<file path="src/rtl/control_sequencer.sv">
// Hardwired Mini SRC control unit: T-state fetch/execute sequencer that drives
// the datapath enables, register-select controls, ALU op and memory strobes.
module control_sequencer #(
  parameter int MEM_TIMEOUT = 255
) (
  input  logic        clk,
  input  logic        clr,
  input  logic [31:0] ir,
  input  logic        mem_ready,
  output logic        PCout,
  output logic        MARin,
  output logic        IncPC,
  output logic        Zin,
  output logic        Zlowout,
  output logic        PCin,
  output logic        MDRin,
  output logic        MDRout,
  output logic        IRin,
  output logic        Yin,
  output logic        Cout,
  output logic        Read,
  output logic        Write,
  output logic        Gra,
  output logic        Grb,
  output logic        Grc,
  output logic        Rin,
  output logic        Rout,
  output logic        BAout,
  output logic [4:0]  alu_op,
  output logic [31:0] csign,
  output logic        run,
  output logic        done,
  output logic        fault,
  output logic        illegal
);

  typedef enum logic [3:0] {
    S_IDLE, S_T0, S_T1, S_T2, S_T3, S_T4, S_T5, S_T6, S_T7, S_HALT, S_FAULT
  } state_t;

  localparam logic [8:0] TIMEOUT_LIM = 9'(MEM_TIMEOUT);

  state_t     r_state;
  state_t     w_next;
  logic [7:0] r_wait_cnt;
  logic [4:0] w_op;
  logic [4:0] w_imm_op;
  logic       w_is_alu, w_is_imm, w_is_ldi, w_is_ld, w_is_st;
  logic       w_is_nop, w_is_halt, w_legal;
  logic       w_wait, w_timeout;
  logic       w_unused_ir;

  assign w_op        = ir[31:27];
  assign csign       = {{13{ir[18]}}, ir[18:0]};
  assign w_unused_ir = ^ir[26:19];

  // Opcode classification and immediate-form ALU op mapping
  always_comb begin
    w_is_alu  = (w_op >= 5'd3) && (w_op <= 5'd11);
    w_is_imm  = (w_op >= 5'd12) && (w_op <= 5'd14);
    w_is_ldi  = (w_op == 5'b00001);
    w_is_ld   = (w_op == 5'b00000);
    w_is_st   = (w_op == 5'b00010);
    w_is_nop  = (w_op == 5'b11010);
    w_is_halt = (w_op == 5'b11011);
    w_legal   = w_is_alu || w_is_imm || w_is_ldi || w_is_ld || w_is_st;
    case (w_op)
      5'b01100: w_imm_op = 5'b00011;
      5'b01101: w_imm_op = 5'b00101;
      5'b01110: w_imm_op = 5'b00110;
      default:  w_imm_op = 5'b00011;
    endcase
  end

  // Only T1, ld T6 and st T7 wait on memory; the counter is zero on entry to each
  assign w_wait    = (r_state == S_T1) ||
                     ((r_state == S_T6) && w_is_ld) ||
                     ((r_state == S_T7) && w_is_st);
  assign w_timeout = !mem_ready && (({1'b0, r_wait_cnt} + 9'd1) >= TIMEOUT_LIM);

  // State register
  always_ff @(posedge clk) begin
    if (clr) begin
      r_state <= S_IDLE;
    end else begin
      r_state <= w_next;
    end
  end

  // Memory wait counter
  always_ff @(posedge clk) begin
    if (clr || !w_wait || mem_ready) begin
      r_wait_cnt <= 8'd0;
    end else begin
      r_wait_cnt <= r_wait_cnt + 8'd1;
    end
  end

  // Next-state logic
  always_comb begin
    w_next = r_state;
    case (r_state)
      S_IDLE: w_next = S_T0;
      S_T0:   w_next = S_T1;
      S_T1: begin
        if (mem_ready)      w_next = S_T2;
        else if (w_timeout) w_next = S_FAULT;
        else                w_next = S_T1;
      end
      S_T2: begin
        if (w_is_halt)    w_next = S_HALT;
        else if (w_legal) w_next = S_T3;
        else              w_next = S_T0;
      end
      S_T3: w_next = S_T4;
      S_T4: w_next = S_T5;
      S_T5: w_next = (w_is_ld || w_is_st) ? S_T6 : S_T0;
      S_T6: begin
        if (!w_is_ld)       w_next = S_T7;
        else if (mem_ready) w_next = S_T7;
        else if (w_timeout) w_next = S_FAULT;
        else                w_next = S_T6;
      end
      S_T7: begin
        if (!w_is_st)       w_next = S_T0;
        else if (mem_ready) w_next = S_T0;
        else if (w_timeout) w_next = S_FAULT;
        else                w_next = S_T7;
      end
      S_HALT:  w_next = S_HALT;
      S_FAULT: w_next = S_FAULT;
      default: w_next = S_IDLE;
    endcase
  end

  // Moore output decode; only the st T7 done also looks at mem_ready
  always_comb begin
    PCout = 1'b0; MARin = 1'b0; IncPC = 1'b0; Zin = 1'b0; Zlowout = 1'b0;
    PCin = 1'b0; MDRin = 1'b0; MDRout = 1'b0; IRin = 1'b0; Yin = 1'b0;
    Cout = 1'b0; Read = 1'b0; Write = 1'b0; Gra = 1'b0; Grb = 1'b0;
    Grc = 1'b0; Rin = 1'b0; Rout = 1'b0; BAout = 1'b0; alu_op = 5'b00000;
    run = 1'b0; done = 1'b0; fault = 1'b0; illegal = 1'b0;
    case (r_state)
      S_T0: begin
        run = 1'b1; PCout = 1'b1; MARin = 1'b1; IncPC = 1'b1; Zin = 1'b1;
      end
      S_T1: begin
        run = 1'b1; Zlowout = 1'b1; PCin = 1'b1; Read = 1'b1; MDRin = 1'b1;
      end
      S_T2: begin
        run = 1'b1; MDRout = 1'b1; IRin = 1'b1;
        if (!w_legal && !w_is_halt) begin
          done    = 1'b1;
          illegal = !w_is_nop;
        end else begin
          done    = 1'b0;
          illegal = 1'b0;
        end
      end
      S_T3: begin
        run = 1'b1; Grb = 1'b1; Rout = 1'b1; BAout = 1'b1; Yin = 1'b1;
      end
      S_T4: begin
        run = 1'b1; Zin = 1'b1;
        if (w_is_alu) begin
          Grc = 1'b1; Rout = 1'b1; BAout = 1'b1; alu_op = w_op;
        end else if (w_is_imm) begin
          Cout = 1'b1; alu_op = w_imm_op;
        end else begin
          Cout = 1'b1; alu_op = 5'b00011;
        end
      end
      S_T5: begin
        run = 1'b1; Zlowout = 1'b1;
        if (w_is_ld || w_is_st) begin
          MARin = 1'b1;
        end else begin
          Gra = 1'b1; Rin = 1'b1; done = 1'b1;
        end
      end
      S_T6: begin
        run = 1'b1; MDRin = 1'b1;
        if (w_is_ld) begin
          Read = 1'b1;
        end else begin
          Gra = 1'b1; Rout = 1'b1; BAout = 1'b1;
        end
      end
      S_T7: begin
        run = 1'b1;
        if (w_is_ld) begin
          MDRout = 1'b1; Gra = 1'b1; Rin = 1'b1; done = 1'b1;
        end else begin
          Write = 1'b1; done = mem_ready;
        end
      end
      S_FAULT: fault = 1'b1;
      default: run = 1'b0;
    endcase
  end

endmodule

</file>
<file path="config.mk">
export PLATFORM = ihp-sg13g2
export DESIGN_NAME = control_sequencer
export DESIGN_NICKNAME = d
export VERILOG_FILES = /design/src/rtl/control_sequencer.sv
export SDC_FILE = /design/constraint.sdc
export NUM_CORES = 1
export LEC_CHECK = 0
export BUFFER_PORTS_ARGS = -buffer_cell sg13g2_buf_4
export CELL_PAD_IN_SITES_DETAIL_PLACEMENT = 1
export CELL_PAD_IN_SITES_GLOBAL_PLACEMENT = 2
export CORE_MARGIN = 25
export CORE_UTILIZATION = 23
export DETAILED_ROUTE_END_ITERATION = 8
export PLACE_DENSITY_LB_ADDON = 0.25
export SLEW_MARGIN = 30
export SYNTH_ARGS = -nofsm -noshare
export SYNTH_HDL_FRONTEND = slang
export SYNTH_SLANG_ARGS = --single-unit
</file>
<file path="constraint.sdc">
create_clock -name clk -period 1.1 [get_ports clk]
set_input_delay 0.055 -clock clk [delete_from_list [all_inputs] [get_ports clk]]
set_output_delay 0.055 -clock clk [all_outputs]
set_load 0.01 [all_outputs]
</file>
==> out/qor.csv, run 1 <==
metric;value;unit
Slew headroom;92.6;%
wire length of the first global-routing pass;9710;um
first drt pass iteration count;4;
Max clock buf depth;2;
tap cells;0;
Hold Path Sink;csign[13];
global-route usage over all layers;3.90;%
Seq/Total Area, Yosys;26.0;%
post-synth top area cell;dfrbpq_1;
most frequent cells in the layout;buf_4, nor2_1, buf_1;
FF-to-FF setup slack;0.11;ns
clock insertion delay at the later pin of the skew report;0.17;ns
post-layout min period;1.07;ns
H-tree levels;1;
Final HPWL DP;5230;um
Reg-to-Reg Start;r_state[2];
Cell Pwr Density;533;mW/mm2
number of diodes;0;
I/O Pins;95;
Detailed Route WL;6230;um
largest net degree at the start of global routing;15;
Synth cell types;30;
layout cell share with drive strength beyond 1;28.9;%
main area contributors after synthesis;dfrbpq_1, buf_1, nor2_1;
TritonCTS buffer count;3;
CORE AREA;0.00930;mm2
initial antenna violation count;0;
Worst-Margin Slew;0.185;ns
clk_skew;0.00325;ns
Worst path max stage delay;0.21;ns
Critical Path RT;1.04;ns
CTS sink cnt;12;
YS warnings;1;
unrepaired setup endpoints after global routing;yes;
Synth top area share;26.0;%
GR Overflow Total;0;
via count;1273;
capturing point of the worst reg2reg path;r_wait_cnt[7];
vias per cell;5.49;
worst-path maximum fanout;4;
Initial Utilization;24.3;%
CP cell instances;buf_1 > nor2b_2 > buf_2 > nand3b_1 > a21o_1 > nand2_1 > buf_4;
Hold Fails Final Rpt;0;
dpl cells;217;
Post-Syn Area;0.00226;mm2
final instance count without filler cells;232;
worst hold stages;0;
Pleak;392;nW
number of max-slew violations in the final report;0;
Seq cells post-synth;12;
Placer Congestion;0.504;
syn_area_per_cell;11.6;um2
clk slew on worst S/H paths;0.05;ns
CP max stage cell;dfrbpq_2;
Final Cycle Share;97.5;%
setup TNS;0;ns
WL per Instance;26.8;um
Root Driver;buf_4;
leading cell type in the layout, fill and taps excluded;buf_4;
die area;0.0222;mm2
die width;149;um
status;finished clean;
Hold Crit Start;ir[13];
Worst setup EP type;output pin;
Hold Path Class;in2out;
Row Count;25;
P&R area growth vs syn;25.4;%
Mapped Cells;195;
max-fanout violation count;0;
die height;149;um
I/O Buffers;34;
startpoint types;flip-flop;
Max Clk Rate;932;MHz
post-route ant nets;0;
DRC;0;
max cap viols;0;
worst path arrival time;1.02;ns
Setup CP Type;reg2out;
hold_buf cts;0;
worst vdd ir;3870;uV
vias in the first global route;1422;
TritonCTS clock tree;done;
R2R depth;8;
fin nets;269;
final setup vio count;0;
Iter 0 DRT Violations;66;
## per-stage QoR
stage          instance area (um2)  total power (W)  utilization, %  setup WS, ns  hold WS [ns]
3_3_place_gp                  2600          0.00123            28.0        0.0860         0.110
5_1_grt                       2830          0.00161            30.5       -0.0527         0.110
6_report                      2830          0.00151            30.5        0.0275         0.110
3_5_place_dp                  2600          0.00124            28.0        0.0766         0.110
2_1_floorplan                 2340          0.00101               -         0.108         0.176
4_1_cts                       2700          0.00146            29.1       -0.0180         0.110
## synthesized netlist by cell type
master	instances
buf_1	36
buf_8	2
nor3_1	3
a22oi_1	3
a21o_1	3
or2_2	1
nor4_1	2
nand3b_1	2
xnor2_1	3
a21oi_1	3
tielo	1
nand2b_2	2
buf_2	2
or4_2	1
or3_1	1
xor2_1	5
inv_1	8
o21ai_1	14
nand3_1	17
nand2b_1	3
nor2b_1	9
buf_4	4
nor4_2	1
and2_1	9
tiehi	1
nor2_1	26
nand4_1	5
dfrbpq_1	12
nand2_1	14
nor3_2	2
## critical path: cells and delay by family (launching register included)
kind / cells / cell delay [ns]
DFF: 1 / 0.21
buffers and inverters: 3 / 0.28
AOI/OAI and AO/OA: 1 / 0.14
and+or+nand+nor: 3 / 0.21
## cell families (layout without fill, tap and decap cells)
group | Yosys count | count (layout) | synth area share, %
AOI/OAI and AO/OA | 23 | 23 | 9.96
buffers and inverters | 52 | 78 | 19.0
xor gates and xnor gates | 8 | 8 | 5.14
other | 2 | 13 | 0.643
and+or+nand+nor | 98 | 98 | 39.3
DFF | 12 | 12 | 26.0
## how the worst max path moves through the flow
stage,start,end,depth (start not counted)
finish,r_state[2],done,7
global route,r_state[2],done,6
CTS,r_state[0],MDRout,5
detailed placement,r_state[0],BAout,7
global placement,r_state[0],BAout,7
floorplan,r_state[0],Rout,7
## flip-flops by register name, indices dropped and copies added (netlist names)
| signal | flops |
|---|---|
| r_state | 4 |
| r_wait_cnt | 8 |
## layout make-up
cell class / instances / area [um2]
fill: 739 / 6470
multi-input combinational: 129 / 1270
timing repair buffer: 67 / 784
sequential: 12 / 595
tie: 13 / 94.3
clock buffer: 3 / 43.5
inverter: 8 / 43.5
## repair_timing
item	4_1_cts	5_1_grt
endpoints found under the setup margin	13	25
pin swaps	2	6
resized for setup	7	17
setup buffers	7	8
## power by group
part	switching [W]	internal, W
combinational	0.000321	0.000335
sequential	0.0000285	0.000636
clock	0.0000884	0.000100
## layer usage
layer	GRT usage (%)	part of all wire [%]	vias up	routed length, um
Metal5	0	0	-	0
Metal2	9.90	57	578	3550
Metal4	0	0.83	0	52
Metal1	-	-	676	-
Metal3	6.13	42	19	2630
Note: power is estimated with default switching activity, not from simulation.
==> inputs of run 2 (changes only) <==
- CTS_CLUSTER_DIAMETER: unset -> 200
- REMOVE_ABC_BUFFERS: unset -> 1
==> run 2 against run 1 <==
Effect of this change: register-to-register slack worse by 0.07 ns; fmax decreased by 0.10%; largest cell class unchanged; setup slack worse by 0.0011 ns; first-iteration DRC count decreased by 27%; count of clock-buffer cells in the layout is the same.
==> out/qor.csv, run 2 (synthesis gave the netlist of run 1 again) <==
metric;value;unit;change
final worst setup slack;0.0264;ns;-0.00113 ns
Final HPWL DP;5460;um;+4.5%
Final Cycle Share;97.6;%;+0.10 points
WL per Instance;27.6;um;+2.9%
number of flip-flops in the largest register;8;;unchanged
die width;149;um;unchanged
switching power;0.000426;W;-2.8%
worst-path maximum fanout;4;;unchanged
status;finished clean;;
max cap viols;0;;unchanged
sequential power share;45.1;%;+1.1 points
P&R area growth vs syn;28.0;%;
Largest regs;r_wait_cnt (8), r_state (4);;
clk_skew;0.00156;ns;-0.00169 ns
vias per cell;5.50;;+0.27%
TritonCTS buffer count;3;;unchanged
post-layout min period;1.07;ns;+0.00113 ns
Max clock buf depth;2;;unchanged
wire length of the first global-routing pass;9720;um;+0.15%
GR Overflow Total;0;;unchanged
Clock Power Share;12.2;%;-0.3 points
clock insertion delay at the later pin of the skew report;0.17;ns;about the same
die area;0.0222;mm2;unchanged
die height;149;um;unchanged
Net Sw Frac;28.6;%;-0.45 points
internal power;0.00106;W;-0.71%
leading cell type in the layout, fill and taps excluded;buf_4;;
number of max-slew violations in the final report;0;;unchanged
combinational power share;42.7;%;-0.8 points
fin nets;276;;+2.6%
Pleak;393;nW;+0.37%
Hold Path Class;in2out;;
via count;1315;;+3.3%
Max Clk Rate;931;MHz;-0.10%
initial antenna violation count;0;;unchanged
Power, Total;0.00149;W;-1.3%
dpl cells;218;;+0.46%
TritonCTS clock tree;done;;
Root Driver;buf_4;;
final instance count without filler cells;239;;+3.0%
I/O Buffers;34;;unchanged
max-fanout violation count;0;;unchanged
Initial Utilization;24.3;%;unchanged
final setup vio count;0;;unchanged
startpoint types;flip-flop;;
Slew headroom;89.5;%;-3.1 points
global-route usage over all layers;3.96;%;+0.064 points
most frequent cells in the layout;buf_4, buf_1, nor2_1;;
Placer Congestion;0.560;;+11%
Cell Pwr Density;515;mW/mm2;-3.3%
Worst setup EP type;output pin;;
clk slew on worst S/H paths;0.04;ns;about the same
DRC;0;;unchanged
vias in the first global route;1410;;-0.84%
Hold Fails Final Rpt;0;;unchanged
CORE AREA;0.00930;mm2;unchanged
Iter 0 DRT Violations;48;;-27%
FF-to-FF setup slack;0.04;ns;-0.07 ns
post-route ant nets;0;;unchanged
unrepaired setup endpoints after global routing;yes;;
Row Count;25;;unchanged
Setup CP Type;reg2out;;
worst vdd ir;1810;uV;-53%
first drt pass iteration count;4;;unchanged
Worst-Margin Slew;0.263;ns;+0.0782 ns
worst path arrival time;1.02;ns;about the same
CTS sink cnt;12;;unchanged
largest register by flop count;r_wait_cnt;;
Post-Place Worst Slack;0.0396;ns;-0.0371 ns
I/O Pins;95;;unchanged
tap cells;0;;unchanged
number of diodes;0;;unchanged
layout cell share with drive strength beyond 1;29.7;%;+0.83 points
Detailed Route WL;6600;um;+6.0%
H-tree levels;1;;unchanged
Critical Path RT;1.04;ns;about the same
largest net degree at the start of global routing;15;;unchanged
[run 2: cell types whose count changed in the layout (fill, tap and decap cells not counted), moves of 2 or more]
| cell | delta |
|---|---|
| a21o_2 | +2 |
| buf_2 | +2 |
| buf_4 | -2 |
| nor3_2 | -2 |
| nand2_1 | -2 |
| buf_1 | +6 |
| nand2_2 | +2 |
| a21o_1 | -2 |
| nor3_1 | +2 |
[run 2: layout make-up]
class / count / area, um2
clock buffers: 3 / 43.5
repair buffers: 74 / 840
fillers: 722 / 6410
tie cells: 13 / 94.3
flip-flops and latches: 12 / 595
multi-input cells: 129 / 1270
inverters: 8 / 43.5
[run 2: metal layers]
metal / GRT usage, % / vias up / wire length (um)
Metal2: 9.50 / 611 / 3480
Metal3: 6.65 / 8 / 3090
Metal5: 0 / - / 0
Metal4: 0 / 0 / 27
Metal1: - / 696 / -
[run 2: power groups by stage]
stage	registers, W	clock network [W]	logic [W]
6_report	0.000672	0.000181	0.000636
5_1_grt	0.000678	0.000210	0.000698
4_1_cts	0.000677	0.000191	0.000575
3_5_place_dp	0.000678	0	0.000563
3_3_place_gp	0.000677	0	0.000558
2_1_floorplan	0.000677	0	0.000235
[run 2: what timing repair did]
item | 4_1_cts | 5_1_grt
pin swaps | 1 | 6
setup buffers | 2 | 16
hold buffers | 0 | 0
resized for setup | 9 | 19
setup endpoints to repair | 17 | 21
[run 2: stage by stage]
| stage | area, um2 | utilization (%) | TNS (ns) | hold slack [ns] |
|---|---|---|---|---|
| 2_1_floorplan | 1950 | - | 0 | 0.110 |
| 3_3_place_gp | 2610 | 28.1 | 0 | 0.110 |
| 3_5_place_dp | 2610 | 28.1 | 0 | 0.110 |
| 4_1_cts | 2690 | 29.0 | -0.00639 | 0.110 |
| 5_1_grt | 2890 | 31.1 | -0.289 | 0.110 |
| 6_report | 2890 | 31.1 | 0 | 0.110 |
[run 2: worst paths after layout]
path / from / to / cells after the start
setup reg to reg: r_state[3] / r_state[3] / 8
hold reg to reg: r_wait_cnt[0] / r_wait_cnt[0] / 1
hold / removal: ir[15] / csign[15] / 0
setup / recovery: r_state[3] / Rin / 7
[run 2: worst max-delay path: stages, from the launching register on]
cell,delay [ns]
dfrbpq_2,0.22
buf_8,0.09
nor2b_2,0.08
buf_2,0.10
nand3_1,0.06
a21o_2,0.17
inv_1,0.04
buf_4,0.09
==> inputs of run 3 (changes only) <==
- PLACE_DENSITY_LB_ADDON: 0.25 -> 0.1
==> run 3 against run 2 <==
Effect of this change: design area shrank 2.6%; total power is 0.73% lower; die area unchanged; count of clock-buffer cells in the layout unchanged; sequential power barely moved; critical path depth shrank 1; largest power group unchanged; combinational power down 2%; core utilization down 0.82 points; sequential share of layout area grew 0.56 points.
==> out/qor.csv, run 3 (synthesis gave the netlist of run 1 again) <==
metric;value;unit;change
status;finished clean;;
first drt pass iteration count;4;;unchanged
Slew headroom;92.7;%;+3.2 points
die height;149;um;unchanged
max cap viols;0;;unchanged
Finished Cell Area;0.00281;mm2;-2.6%
via count;1285;;-2.3%
Hold Fails Final Rpt;0;;unchanged
vias per cell;5.49;;-0.19%
number of flip-flops in the largest register;8;;unchanged
Row Count;25;;unchanged
Placer Congestion;0.509;;-9.0%
tap cells;0;;unchanged
switching power;0.000426;W;about the same
initial antenna violation count;0;;unchanged
Hold Path Sink;csign[11];;
post-layout min period;1.06;ns;-0.0181 ns
Detailed Route WL;6530;um;-1.0%
WL per Instance;27.9;um;+1.1%
GR Overflow Total;0;;unchanged
startpoint types;flip-flop;;
final hold slack;0.110;ns;+0.0000450 ns
Setup CP Type;reg2out;;
Final HPWL DP;5530;um;+1.2%
Hold Crit Start;ir[11];;
Critical Path RT;1.04;ns;about the same
internal power;0.00105;W;-1.0%
DRC;0;;unchanged
Hold Path Class;in2out;;
clk slew on worst S/H paths;0.04;ns;about the same
worst vdd ir;3880;uV;+110%
unrepaired setup endpoints after global routing;yes;;
worst-path maximum fanout;6;;+2
global-route usage over all layers;4.00;%;+0.036 points
hold_buf cts;0;;unchanged
largest net degree at the start of global routing;15;;unchanged
worst hold stages;0;;unchanged
CTS sink cnt;12;;unchanged
dpl cells;222;;+1.8%
die area;0.0222;mm2;unchanged
max-fanout violation count;0;;unchanged
capturing point of the worst reg2reg path;r_state[3];;
P&R area growth vs syn;24.6;%;
fillers;714;;-1.1%
Iter 0 DRT Violations;58;;+21%
Power, Total;0.00148;W;-0.73%
Max clock buf depth;2;;unchanged
Initial Utilization;24.3;%;unchanged
clock insertion delay at the later pin of the skew report;0.17;ns;about the same
Cell Pwr Density;525;mW/mm2;+2.0%
largest register by flop count;r_wait_cnt;;
vias in the first global route;1435;;+1.8%
post-route ant nets;0;;unchanged
layout cell share with drive strength beyond 1;26.1;%;-3.6 points
Pleak;400;nW;+1.6%
fin nets;271;;-1.8%
Max Clk Rate;947;MHz;+1.7%
leading cell type in the layout, fill and taps excluded;buf_4;;
number of diodes;0;;unchanged
CORE AREA;0.00930;mm2;unchanged
worst path arrival time;1.00;ns;-0.02 ns
FF-to-FF setup slack;0.09;ns;+0.05 ns
final setup vio count;0;;unchanged
TritonCTS clock tree;done;;
Reg-to-Reg Start;r_state[1];;
placed cell area;0.00264;mm2;+1.2%
I/O Buffers;34;;unchanged
final core occ;30.3;%;-0.82 points
die width;149;um;unchanged
Worst setup EP type;output pin;;
Worst-Margin Slew;0.184;ns;-0.0792 ns
Largest regs;r_wait_cnt (8), r_state (4);;
wire length of the first global-routing pass;9810;um;+0.96%
R2R depth;7;;-1
number of max-slew violations in the final report;0;;unchanged
Net Sw Frac;28.8;%;+0.23 points
most frequent cells in the layout;buf_4, buf_1, nor2_1;;
Final Cycle Share;96.0;%;-1.6 points
combinational power share;42.1;%;-0.6 points
final instance count without filler cells;234;;-2.1%
I/O Pins;95;;unchanged
Root Driver;buf_4;;
H-tree levels;1;;unchanged
Clock Power Share;12.6;%;+0.4 points
TritonCTS buffer count;3;;unchanged
clk_skew;0.000975;ns;-0.000586 ns
sequential power share;45.3;%;+0.2 points
run 3: cell count changes in the layout (fill, tap and decap cells not counted), moves of 2 or more:
cell,previous run,this run
buf_2,8,2
a21o_1,1,3
a21o_2,2,0
buf_4,36,38
buf_8,3,1
nand2_1,10,12
nand2_2,4,2
run 3: worst max-delay path by stage:
stage | cells after the start | start | slack [ns] | end
3_5_place_dp | 6 | r_state[1] | 0.06 | r_wait_cnt[2]
2_1_floorplan | 5 | r_state[1] | 0.04 | r_wait_cnt[1]
3_3_place_gp | 6 | r_state[1] | 0.07 | r_wait_cnt[4]
4_1_cts | 6 | r_state[0] | 0.0009 | done
6_report | 6 | r_state[1] | 0.04 | MDRout
5_1_grt | 6 | r_state[1] | -0.04 | MDRout
run 3: area by class of cell:
class,instances,area [um2],area share (%)
clock buffers,3,43.5,1.55
inverters,8,45.4,1.61
multi-input cells,129,1260,44.8
flip-flops and latches,12,595,21.1
tie cells,13,94.3,3.35
repair buffers,69,775,27.5
run 3: timing repair:
item	CTS	global route
resized for setup	11	7
setup buffers	7	5
setup endpoints to repair	15	22
pin swaps	3	6
run 3: power groups by stage:
stage	logic, W	clock network (W)	registers (W)
floorplan	0.000235	0	0.000677
global placement	0.000589	0	0.000673
detailed placement	0.000591	0	0.000673
CTS	0.000619	0.000194	0.000667
global route	0.000689	0.000214	0.000675
finish	0.000622	0.000186	0.000671
run 3: routing by layer:
metal   vias up  wire [um]  share of wire [%]  GRT usage (%)
Metal5        -         89                1.4              0
Metal4        6          8               0.12              0
Metal3        8       3290                 50           7.22
Metal2      586       3150                 48           8.94
Metal1      685          -                  -              -
run 3: worst max-delay path: stages (launching register included):
cell      delay, ns
dfrbpq_2       0.22
buf_1          0.08
nor2_1         0.13
nand2_2        0.10
buf_1          0.09
o21ai_1        0.10
buf_4          0.12
run 3: per-stage QoR:
step | TNS (ns) | setup WS, ns
2_1_floorplan | 0 | 0.0441
3_3_place_gp | 0 | 0.0718
3_5_place_dp | 0 | 0.0635
4_1_cts | 0 | 0.000940
5_1_grt | -0.264 | -0.0421
6_report | 0 | 0.0445
